**config.mk**
```make
export PLATFORM = ihp-sg13g2
export DESIGN_NAME = pulse_param_rx
export DESIGN_NICKNAME = d
export VERILOG_FILES = /design/src/rtl/pulse_param_pkg.sv /design/src/rtl/uart_rx_byte.sv /design/src/rtl/pulse_param_rx.sv
export SDC_FILE = /design/constraint.sdc
export NUM_CORES = 1
export LEC_CHECK = 0
export BUFFER_PORTS_ARGS = -buffer_cell sg13g2_buf_4
export CORE_MARGIN = 18
export CORE_UTILIZATION = 60
export CTS_BUF_LIST = sg13g2_buf_16
export CTS_CLUSTER_DIAMETER = 100
export DETAILED_ROUTE_END_ITERATION = 8
export PLACE_DENSITY = 0.84
export SETUP_SLACK_MARGIN = 0.3
export SLEW_MARGIN = 5
export SYNTH_ARGS = -nofsm -noshare
export SYNTH_HDL_FRONTEND = slang
export SYNTH_HIERARCHICAL = 1
export SYNTH_SLANG_ARGS = --single-unit
```
**constraint.sdc**
```tcl
create_clock -name clk -period 2.34 [get_ports clk]
set_input_delay 0.468 -clock clk [delete_from_list [all_inputs] [get_ports clk]]
set_output_delay 0.468 -clock clk [all_outputs]
set_load 0.005 [all_outputs]
```
**src/rtl/pulse_param_pkg.sv**
```systemverilog
`default_nettype none
// ============================================================================
// Module   : pulse_param_pkg
// Desc     : Shared constants for the pulse parameter link: framing bytes,
//            payload field offsets, power-on parameter defaults and the
//            frame FSM state encoding.
// Revision : 1.0 - initial release
// ============================================================================
package pulse_param_pkg;

  localparam logic [7:0] SYNC_BYTE     = 8'hA5;
  localparam int         PAYLOAD_BYTES = 18;

  // Byte offsets of each field inside the payload (fields are MSB-first)
  localparam int OFF_PER      = 0;
  localparam int OFF_P1WID    = 4;
  localparam int OFF_DEL      = 6;
  localparam int OFF_P2WID    = 8;
  localparam int OFF_NUT_W    = 10;
  localparam int OFF_NUT_D    = 11;
  localparam int OFF_CP       = 13;
  localparam int OFF_P_BL     = 14;
  localparam int OFF_P_BL_OFF = 15;
  localparam int OFF_BL       = 17;

  // Power-on parameter set, shared with the pulse sequencer
  localparam logic [31:0] DEF_PER      = 32'd65536;
  localparam logic [15:0] DEF_P1WID    = 16'd30;
  localparam logic [15:0] DEF_DEL      = 16'd200;
  localparam logic [15:0] DEF_P2WID    = 16'd30;
  localparam logic [7:0]  DEF_NUT_W    = 8'd50;
  localparam logic [15:0] DEF_NUT_D    = 16'd300;
  localparam logic [7:0]  DEF_CP       = 8'd3;
  localparam logic [7:0]  DEF_P_BL     = 8'd50;
  localparam logic [15:0] DEF_P_BL_OFF = 16'd100;
  localparam logic        DEF_BL       = 1'b1;

  // The bl byte is the last payload byte and only its bit 0 is kept, so the
  // byte-wide staging store covers the payload minus that final byte.
  localparam int STAGE_BYTES = PAYLOAD_BYTES - 1;

  localparam logic [7:0] DEF_STAGE [STAGE_BYTES] = '{
    DEF_PER[31:24], DEF_PER[23:16], DEF_PER[15:8], DEF_PER[7:0],
    DEF_P1WID[15:8], DEF_P1WID[7:0],
    DEF_DEL[15:8], DEF_DEL[7:0],
    DEF_P2WID[15:8], DEF_P2WID[7:0],
    DEF_NUT_W,
    DEF_NUT_D[15:8], DEF_NUT_D[7:0],
    DEF_CP,
    DEF_P_BL,
    DEF_P_BL_OFF[15:8], DEF_P_BL_OFF[7:0]
  };

  typedef enum logic [1:0] {
    ST_HUNT    = 2'd0,
    ST_PAYLOAD = 2'd1,
    ST_CHECK   = 2'd2,
    ST_COMMIT  = 2'd3
  } frame_state_t;

endpackage
`default_nettype wire

```
**src/rtl/uart_rx_byte.sv**
```systemverilog
`default_nettype none
// ============================================================================
// Module   : uart_rx_byte
// Desc     : 8N1 UART byte receiver. Synchronises the serial line, detects the
//            start edge, rejects short start glitches, samples bits at their
//            centres and reports a good byte or a stop-bit framing error.
// Revision : 1.0 - initial release
// ============================================================================
module uart_rx_byte #(
  parameter int CLKS_PER_BIT = 434
) (
  input  logic       clk,
  input  logic       reset,
  input  logic       uart_rx,
  output logic       byte_valid,
  output logic [7:0] byte_data,
  output logic       frame_err
);

  localparam int            CW        = $clog2(CLKS_PER_BIT);
  localparam logic [CW-1:0] HALF_LAST = CW'(CLKS_PER_BIT / 2 - 1);
  localparam logic [CW-1:0] BIT_LAST  = CW'(CLKS_PER_BIT - 1);

  typedef enum logic [1:0] {
    RX_IDLE  = 2'd0,
    RX_START = 2'd1,
    RX_DATA  = 2'd2,
    RX_STOP  = 2'd3
  } rx_state_t;

  rx_state_t     r_state;
  rx_state_t     w_next;
  logic          r_sync1;
  logic          r_sync2;
  logic          r_sync_d;
  logic [CW-1:0] r_cnt;
  logic [2:0]    r_bit;
  logic [7:0]    r_shift;
  logic          w_line;
  logic          w_fall;
  logic          w_half;
  logic          w_full;

  assign w_line    = r_sync2;
  assign w_fall    = r_sync_d & ~r_sync2;
  assign w_half    = (r_cnt == HALF_LAST);
  assign w_full    = (r_cnt == BIT_LAST);
  assign byte_data = r_shift;

  // Two-flop synchroniser plus one delayed copy for falling-edge detection
  always_ff @(posedge clk) begin
    if (reset) begin
      r_sync1  <= 1'b1;
      r_sync2  <= 1'b1;
      r_sync_d <= 1'b1;
    end else begin
      r_sync1  <= uart_rx;
      r_sync2  <= r_sync1;
      r_sync_d <= r_sync2;
    end
  end

  // Receiver state register
  always_ff @(posedge clk) begin
    if (reset) r_state <= RX_IDLE;
    else       r_state <= w_next;
  end

  // Next-state: a start that is high again at mid-bit is treated as a glitch
  always_comb begin
    w_next = r_state;
    case (r_state)
      RX_IDLE:  if (w_fall) w_next = RX_START;
      RX_START: if (w_half) w_next = w_line ? RX_IDLE : RX_DATA;
      RX_DATA:  if (w_full && (r_bit == 3'd7)) w_next = RX_STOP;
      RX_STOP:  if (w_full) w_next = RX_IDLE;
      default:  w_next = RX_IDLE;
    endcase
  end

  // Bit timer, LSB-first shift register and registered result strobes
  always_ff @(posedge clk) begin
    if (reset) begin
      r_cnt      <= '0;
      r_bit      <= '0;
      r_shift    <= '0;
      byte_valid <= 1'b0;
      frame_err  <= 1'b0;
    end else begin
      byte_valid <= 1'b0;
      frame_err  <= 1'b0;
      case (r_state)
        RX_IDLE: r_cnt <= '0;
        RX_START: begin
          r_cnt <= w_half ? '0 : r_cnt + 1'b1;
          r_bit <= '0;
        end
        RX_DATA: begin
          if (w_full) begin
            r_cnt   <= '0;
            r_shift <= {w_line, r_shift[7:1]};
            r_bit   <= r_bit + 3'd1;
          end else begin
            r_cnt <= r_cnt + 1'b1;
          end
        end
        RX_STOP: begin
          if (w_full) begin
            r_cnt      <= '0;
            byte_valid <= w_line;
            frame_err  <= ~w_line;
          end else begin
            r_cnt <= r_cnt + 1'b1;
          end
        end
        default: r_cnt <= '0;
      endcase
    end
  end

endmodule
`default_nettype wire

```
**src/rtl/pulse_param_rx.sv**
```systemverilog
`default_nettype none
// ============================================================================
// Module   : pulse_param_rx
// Desc     : Serial parameter receiver. Collects a framed, checksummed
//            parameter packet from the UART and commits the whole parameter
//            set at once with a single-cycle rx_done strobe.
// Revision : 1.0 - initial release
// ============================================================================
module pulse_param_rx
  import pulse_param_pkg::*;
#(
  parameter int CLKS_PER_BIT = 434,
  parameter int TIMEOUT_CLKS = 5_000_000
) (
  input  logic        clk,
  input  logic        reset,
  input  logic        uart_rx,
  output logic [31:0] per,
  output logic [15:0] p1wid,
  output logic [15:0] del,
  output logic [15:0] p2wid,
  output logic [7:0]  nut_w,
  output logic [15:0] nut_d,
  output logic [7:0]  cp,
  output logic [7:0]  p_bl,
  output logic [15:0] p_bl_off,
  output logic        bl,
  output logic        rx_done,
  output logic        frame_err,
  output logic        chk_err,
  output logic        busy
);

  localparam int TW = $clog2(TIMEOUT_CLKS + 1);

  logic         byte_valid;
  logic [7:0]   byte_data;
  logic         byte_err;

  frame_state_t r_state;
  frame_state_t w_next;
  logic [4:0]   r_index;
  logic [7:0]   r_sum;
  logic [7:0]   r_stage [STAGE_BYTES];
  logic         r_stage_bl;
  logic [TW-1:0] r_to_cnt;
  logic         r_chk_pend;
  logic         w_timeout;
  logic         w_last;
  logic         w_start;
  logic         w_store;
  logic         w_commit;
  logic         w_chk_fail;

  uart_rx_byte #(
    .CLKS_PER_BIT (CLKS_PER_BIT)
  ) u_rx (
    .clk        (clk),
    .reset      (reset),
    .uart_rx    (uart_rx),
    .byte_valid (byte_valid),
    .byte_data  (byte_data),
    .frame_err  (byte_err)
  );

  assign frame_err = byte_err;
  assign busy      = (r_state != ST_HUNT);
  assign w_timeout = (r_to_cnt == TW'(TIMEOUT_CLKS));
  assign w_last    = (r_index == 5'(PAYLOAD_BYTES - 1));

  // Frame state register
  always_ff @(posedge clk) begin
    if (reset) r_state <= ST_HUNT;
    else       r_state <= w_next;
  end

  // Frame sequencing; a received byte wins over a timeout in the same cycle
  always_comb begin
    w_next     = r_state;
    w_start    = 1'b0;
    w_store    = 1'b0;
    w_commit   = 1'b0;
    w_chk_fail = 1'b0;
    case (r_state)
      ST_HUNT: begin
        if (byte_valid && (byte_data == SYNC_BYTE)) begin
          w_start = 1'b1;
          w_next  = ST_PAYLOAD;
        end
      end
      ST_PAYLOAD: begin
        if (byte_err) begin
          w_next = ST_HUNT;
        end else if (byte_valid) begin
          w_store = 1'b1;
          if (w_last) w_next = ST_CHECK;
        end else if (w_timeout) begin
          w_next = ST_HUNT;
        end
      end
      ST_CHECK: begin
        if (byte_err) begin
          w_next = ST_HUNT;
        end else if (byte_valid) begin
          if (byte_data == r_sum) begin
            w_next = ST_COMMIT;
          end else begin
            w_chk_fail = 1'b1;
            w_next     = ST_HUNT;
          end
        end else if (w_timeout) begin
          w_next = ST_HUNT;
        end
      end
      ST_COMMIT: begin
        w_commit = 1'b1;
        w_next   = ST_HUNT;
      end
      default: w_next = ST_HUNT;
    endcase
  end

  // Staging store, byte index and running checksum; the last byte carries bl
  always_ff @(posedge clk) begin
    if (reset) begin
      r_stage    <= DEF_STAGE;
      r_stage_bl <= DEF_BL;
      r_index    <= '0;
      r_sum      <= '0;
    end else if (w_start) begin
      r_index <= '0;
      r_sum   <= '0;
    end else if (w_store) begin
      if (w_last) r_stage_bl       <= byte_data[0];
      else        r_stage[r_index] <= byte_data;
      r_index <= r_index + 5'd1;
      r_sum   <= r_sum + byte_data;
    end
  end

  // Inter-byte idle counter, only running while a frame is in progress
  always_ff @(posedge clk) begin
    if (reset || byte_valid ||
        !((r_state == ST_PAYLOAD) || (r_state == ST_CHECK))) begin
      r_to_cnt <= '0;
    end else if (!w_timeout) begin
      r_to_cnt <= r_to_cnt + 1'b1;
    end
  end

  // Parameter outputs: loaded from staging only when a frame commits
  always_ff @(posedge clk) begin
    if (reset) begin
      per      <= DEF_PER;
      p1wid    <= DEF_P1WID;
      del      <= DEF_DEL;
      p2wid    <= DEF_P2WID;
      nut_w    <= DEF_NUT_W;
      nut_d    <= DEF_NUT_D;
      cp       <= DEF_CP;
      p_bl     <= DEF_P_BL;
      p_bl_off <= DEF_P_BL_OFF;
      bl       <= DEF_BL;
    end else if (w_commit) begin
      per      <= {r_stage[OFF_PER], r_stage[OFF_PER+1],
                   r_stage[OFF_PER+2], r_stage[OFF_PER+3]};
      p1wid    <= {r_stage[OFF_P1WID], r_stage[OFF_P1WID+1]};
      del      <= {r_stage[OFF_DEL], r_stage[OFF_DEL+1]};
      p2wid    <= {r_stage[OFF_P2WID], r_stage[OFF_P2WID+1]};
      nut_w    <= r_stage[OFF_NUT_W];
      nut_d    <= {r_stage[OFF_NUT_D], r_stage[OFF_NUT_D+1]};
      cp       <= r_stage[OFF_CP];
      p_bl     <= r_stage[OFF_P_BL];
      p_bl_off <= {r_stage[OFF_P_BL_OFF], r_stage[OFF_P_BL_OFF+1]};
      bl       <= r_stage_bl;
    end
  end

  // Strobes; chk_err is delayed one cycle so it lines up with where rx_done would be
  always_ff @(posedge clk) begin
    if (reset) begin
      rx_done    <= 1'b0;
      r_chk_pend <= 1'b0;
      chk_err    <= 1'b0;
    end else begin
      rx_done    <= w_commit;
      r_chk_pend <= w_chk_fail;
      chk_err    <= r_chk_pend;
    end
  end

endmodule
`default_nettype wire

```
==> results.json, run 1 <==
{
  "status": "complete, no violations",
  "netlist_area_um2": 27000,
  "die_w_um": 248,
  "max_stage_delay_ps": 320,
  "ys_top_cells_by_area": "dfrbpq_1 (62%), nand2_1 (6.6%), a22oi_1 (5.6%)",
  "skew_ps": 6.40,
  "hpwl_um": 38300,
  "synth_seq_cells": 342,
  "p_leak_nw": 863,
  "clkTransAtPathRegs_ps": 30,
  "drc": 0,
  "dr.pass1.iters": 5,
  "seq_area_um2": 16800,
  "area_growth_pct": 26.4,
  "grt_max_degree": 9,
  "gr-total-overflow": 0,
  "path_max_fanout": 8,
  "die_h_um": 248,
  "vias": 11900,
  "antenna_cells": 0,
  "htree_levels": 3,
  "p_sw_w": 0.00184,
  "first_global_vias": 11800,
  "comb_power_share": 0.012,
  "clockBufferDepth": 3,
  "vdd_ir_drop_max_mv": 9.86,
  "critical_path.slowest_cell": "nand3_1",
  "p_sw_frac": 0.140,
  "nets": 2070,
  "seqPwrFrac": 0.591,
  "fmax_ghz": 0.537,
  "fillers": 1712,
  "arrival_ps": 2000,
  "setup_violations": 0,
  "core_um2": 44000,
  "drv_fanout": 0,
  "die_area_um2": 61500,
  "cts-buffers-inserted": 52,
  "endpoint_kind": "register",
  "r2r_setup_slack_ps": 480,
  "whs_endpoint": "chk_err",
  "p_int_w": 0.0113,
  "holdPathStages": 1,
  "cp-start-kind": "register",
  "hp-start": "r_chk_pend",
  "crit_chain": "nor2b_2 -> nor2b_2 -> and2_2 -> nand3_1 -> nor2b_1 -> buf_1 -> buf_1 -> nand2_1 -> a21oi_1",
  "synthesis.instances": 1521,
  "tapCellCount": 0,
  "period_share": 0.796,
  "ys_seq_area_frac": 0.622,
  "total_power_w": 0.0132,
  "final_core_util": 0.774,
  "synthDistinctLibCells": 35,
  "p_clk_frac": 0.398,
  "cts_hold_buf": 0,
  "viasPerCell": 5.74,
  "rr_startpoint": "r_state[0]",
  "post_cts_resized": 0,
  "multi_input_area_um2": 8240,
  "relSlewSlack": 0.788,
  "synth_flop_cell": "dfrbpq_1",
  "min_period_ps": 1860,
  "holdWs_ps": 269,
  "tightest_slew_ps": 533,
  "postRouteAntennaNets": 0,
  "cts_tree": "built",
  "synth_top_area_cell": "dfrbpq_1",
  "cts_setup_buffers": 0,
  "maxCapViolCount": 0,
  "finalMaxSlewViolations": 0,
  "setup_ws_ps": 478,
  "antenna_found_initial": 0,
  "clock-root-buffer": "buf_16",
  "r2r-end": "r_stage[122]",
  "pwr_density_cell_nw_per_um2": 387,
  "cp_data_required_time_ps": 2470,
  "pre_cts_ws_ps": 460,
  "hp-class": "register to register",
  "reg2reg_depth": 9,
  "drive_above_1_share": 0.106,
  "io_pins": 144,
  "port_buffers": 143,
  "gp_congestion": 0.482,
  "hold_viol": 0,
  "start_util": 0.612,
  "post_drt_wl_per_cell_um": 25.4,
  "grt_pass1_wl_um": 81800,
  "track_usage": 0.111,
  "crit_type": "register to register",
  "synth_top_area_frac": 0.622,
  "cts_sinks": 342,
  "avgSynthCellArea_um2": 17.7,
  "drtIter0Drc": 682,
  "setup_tns_ps": 0,
  "wl_um": 52500,
  "yosys_warnings": 4,
  "clock_latency_ps": 270,
  "grt_setup_unrepaired": "no",
  "fp-row-count": 55
}
## synthesized netlist by cell type, types with 3 or more instances
master    number
a21o_1         5
a21oi_1      123
a221oi_1       6
a22oi_1      138
and2_1        10
and3_1         6
buf_1         96
buf_2         10
buf_4          4
buf_8          4
dfrbpq_1     342
inv_1        184
mux2_1        11
nand2_1      246
nand2b_1      60
nand3_1       48
nand3b_1       3
nand4_1       10
nor2_1        71
nor2b_1       23
nor3_1         6
nor4_1         8
nor4_2         5
o21ai_1       29
or2_1         10
or3_1          4
xnor2_1       24
xor2_1        23
## state kept, by name (all words and copies together), names as in the netlist, 2 cells and up
signal,count
cp,8
del,16
nut_d,16
nut_w,8
p1wid,16
p2wid,16
p_bl,8
p_bl_off,16
per,32
r_index,5
r_stage,136
r_state,2
r_sum,8
r_to_cnt,23
u_rx/byte_data,8
u_rx/r_bit,3
u_rx/r_cnt,9
u_rx/r_state,2
## worst max path at each step
stage,start,endpoint,slack [ps],cells after the start
finish,r_state[0],r_stage[122],480,9
global route,r_state[0],r_stage[44],340,8
CTS,u_rx/byte_valid,r_stage[16],470,7
detailed placement,reset,r_to_cnt[14],460,6
global placement,reset,r_to_cnt[19],530,6
floorplan,r_state[0],r_stage[59],830,12
## critical path: cells and delay by family, from the launching register on
family	cells	cell delay (ps)
AOI/OAI and AO/OA	1	80
buffers and inverters	2	320
DFF	1	230
and+or+nand+nor	6	1100
## power by group through the flow
stage	Combinational, W	Clock [W]	Sequential [W]
2_1_floorplan	0.000104	0	0.00785
3_3_place_gp	0.000131	0	0.00785
3_5_place_dp	0.000134	0	0.00785
4_1_cts	0.000135	0.00527	0.00779
5_1_grt	0.000172	0.00548	0.00778
6_report	0.000152	0.00525	0.00779
## per-layer routing
metal | wire length [µm] | share of wire | track usage | vias up
Metal1 | - | - | - | 6016
Metal2 | 28600 | 0.54 | 0.295 | 5419
Metal3 | 21200 | 0.40 | 0.157 | 439
Metal4 | 2750 | 0.052 | 0.00637 | 13
Metal5 | 46 | 0.00088 | 0 | -
## stage by stage
step | std cells | area, µm²
5_1_grt | 2071 | 34100
2_1_floorplan | 1861 | 29400
6_report | 2071 | 34100
3_5_place_dp | 2012 | 31500
4_1_cts | 2070 | 34100
3_3_place_gp | 2012 | 31500
## cell type report
type / count / share of cell area
clock buffers: 57 / 0.0759
clock inverters: 1 / 0.000213
inverters: 184 / 0.0294
multi-input cells: 879 / 0.242
flip-flops and latches: 342 / 0.492
tie cells: 342 / 0.0728
repair buffers: 266 / 0.0881
## layout by cell type, fill, tap and decap left out, types with 8 or more instances in the layout
cell / n
xnor2_1: 24
inv_1: 184
nor4_1: 8
nand3_1: 48
buf_4: 144
or2_1: 10
nor2_1: 71
nor2b_1: 23
a21oi_1: 123
buf_16: 57
mux2_1: 11
nand4_1: 10
xor2_1: 23
and2_1: 10
tiehi: 342
dfrbpq_1: 342
a22oi_1: 138
nand2_1: 246
o21ai_1: 29
buf_1: 116
nand2b_1: 60
## cells by family after synthesis
family          after synthesis  share of synthesized area
compound gates              301                      0.112
xor+xnor                     47                     0.0253
buf+inv                     298                     0.0720
flops                       342                      0.622
mux                          11                    0.00741
other cells                   2                   0.000539
simple gates                520                      0.161
Note: power is estimated with default switching activity, not from simulation.
==> run 2: changes to the inputs <==
- CORE_UTILIZATION: 60 -> 58
- PLACE_DENSITY: 0.84 -> 0.81
- clock period: 2.34 -> 1.94 ns (I/O delays scaled with it)
==> run 2 against run 1 <==
First-iteration DRC count fell by 0.73%. Via count is 2.4% lower. Clock power increased by 20%. Final cell count up 1.3%. Critical endpoint is now r_stage[58].
==> results.json, run 2 (synthesized netlist as in run 1, its figures left out) <==
{
  "grt_pass1_wl_um": 79400,
  "clock-root-buffer": "buf_16",
  "viasPerCell": 5.53,
  "wl_um": 50900,
  "final_area_um2": 34400,
  "drive_above_1_share": 0.112,
  "vdd_ir_drop_max_mv": 28.9,
  "die_h_um": 252,
  "fmax_ghz": 0.633,
  "path_max_fanout": 7,
  "critPathLaunch": "r_state[0]",
  "vias": 11600,
  "layout_common_cells": "dfrbpq_1 (342), tiehi (342), nand2_1 (244)",
  "setup_tns_ps": 0,
  "final_core_util": 0.755,
  "cts_tree": "built",
  "gr-total-overflow": 0,
  "top_register": "r_stage",
  "maxCapViolCount": 0,
  "min_period_ps": 1580,
  "post_dp_cell_area_um2": 31600,
  "tapCellCount": 0,
  "p_sw_frac": 0.139,
  "cp_data_required_time_ps": 2070,
  "top_layer": "Metal4",
  "port_buffers": 143,
  "fillers": 1870,
  "track_usage": 0.105,
  "setup_ws_ps": 360,
  "die_w_um": 252,
  "pwr_density_cell_nw_per_um2": 463,
  "antenna_found_initial": 0,
  "r2r-end": "r_stage[58]",
  "post_drt_wl_per_cell_um": 24.2,
  "r2r_setup_slack_ps": 360,
  "tightest_slew_ps": 511,
  "reg2reg_depth": 9,
  "pre_cts_ws_ps": 214,
  "skew_ps": 4.49,
  "postRouteAntennaNets": 0,
  "dr_wl_metal4_um": 1620,
  "reg_top3": "r_stage x136, per x32, r_to_cnt x23",
  "clockBufferDepth": 3,
  "largest_reg_flops": 136,
  "crit_path_end": "r_stage[58]",
  "gp_congestion": 0.484,
  "start_util": 0.592,
  "endpoint_kind": "register",
  "die_area_um2": 63300,
  "htree_levels": 3,
  "wl_metal2_um": 28500,
  "drc": 0,
  "clkTransAtPathRegs_ps": 20,
  "wl_metal3_um": 20800,
  "cp-start-kind": "register",
  "p_sw_w": 0.00221,
  "period_share": 0.814,
  "cts-buffers-inserted": 52,
  "first_global_vias": 11600,
  "grt_max_degree": 9,
  "setup_violations": 0,
  "crit_type": "register to register",
  "nets": 2097,
  "relSlewSlack": 0.796,
  "seqPwrFrac": 0.591,
  "comb_power_share": 0.011,
  "hpwl_um": 38000,
  "p_int_w": 0.0137,
  "dr.pass1.iters": 5,
  "rr_startpoint": "r_state[0]",
  "hp-start": "r_stage[35]",
  "status": "complete, no violations",
  "finalMaxSlewViolations": 0,
  "p_clk_frac": 0.398,
  "io_pins": 144,
  "arrival_ps": 1710,
  "cts_sinks": 342,
  "grt_setup_unrepaired": "yes",
  "hp-class": "register to register",
  "drtIter0Drc": 677,
  "drv_fanout": 0,
  "area_growth_pct": 27.5,
  "core_um2": 45500,
  "hold_viol": 0,
  "antenna_cells": 0,
  "clock_latency_ps": 270,
  "p_leak_nw": 932,
  "fp-row-count": 56
}
## run 2: per-stage QoR
stage	hold WS, ps	total power (W)	instances
global route	276	0.0162	2098
detailed placement	278	0.00963	2026
global placement	268	0.00963	2026
finish	287	0.0159	2098
floorplan	246	0.00959	1861
CTS	274	0.0159	2090
## run 2: power by group through the flow
stage               Combinational [W]  Clock [W]  Sequential, W
floorplan                    0.000125          0        0.00946
global placement             0.000161          0        0.00947
detailed placement           0.000164          0        0.00947
CTS                          0.000165    0.00636        0.00939
global route                 0.000209    0.00661        0.00939
finish                       0.000182    0.00632        0.00939
## run 2: worst max-delay path, cell delays in order (launching register included)
cell	delay [ps]
dfrbpq_1	240
nor2b_2	150
nor2b_2	120
and2_2	160
nand3_1	120
buf_4	120
nor3_2	180
buf_1	180
nand2b_1	100
nand3_1	80
## run 2: how the worst min path moves through the flow
stage / end / slack [ps] / cells past startpoint
floorplan: chk_err / 250 / 1
global placement: u_rx/r_sync2 / 270 / 1
detailed placement: chk_err / 280 / 1
CTS: u_rx/r_sync1 / 270 / 2
global route: u_rx/r_sync1 / 280 / 2
finish: nut_d[3] / 290 / 2
## run 2: final cells by class
cell class	count	area, µm²	share of cell area
inverter	184	1000	0.0292
sequential	342	16800	0.488
clock buffer	57	2590	0.0753
tie	342	2480	0.0722
timing repair buffer	293	3260	0.0947
clock inverter	1	7.26	0.000211
multi-input combinational	879	8270	0.241
## run 2: metal layers
| metal | GRT usage | vias up |
|---|---|---|
| Metal1 | - | 6072 |
| Metal2 | 0.279 | 5252 |
| Metal3 | 0.152 | 275 |
| Metal4 | 0.00350 | 0 |
| Metal5 | 0 | - |
## run 2: what timing repair did
| action | CTS | global route |
|---|---|---|
| setup endpoints to repair | 25 | 90 |
| pin swaps | 3 | 5 |
| resized for setup | 1 | 10 |
| hold buffers | 0 | 0 |
| setup buffers | 6 | 8 |
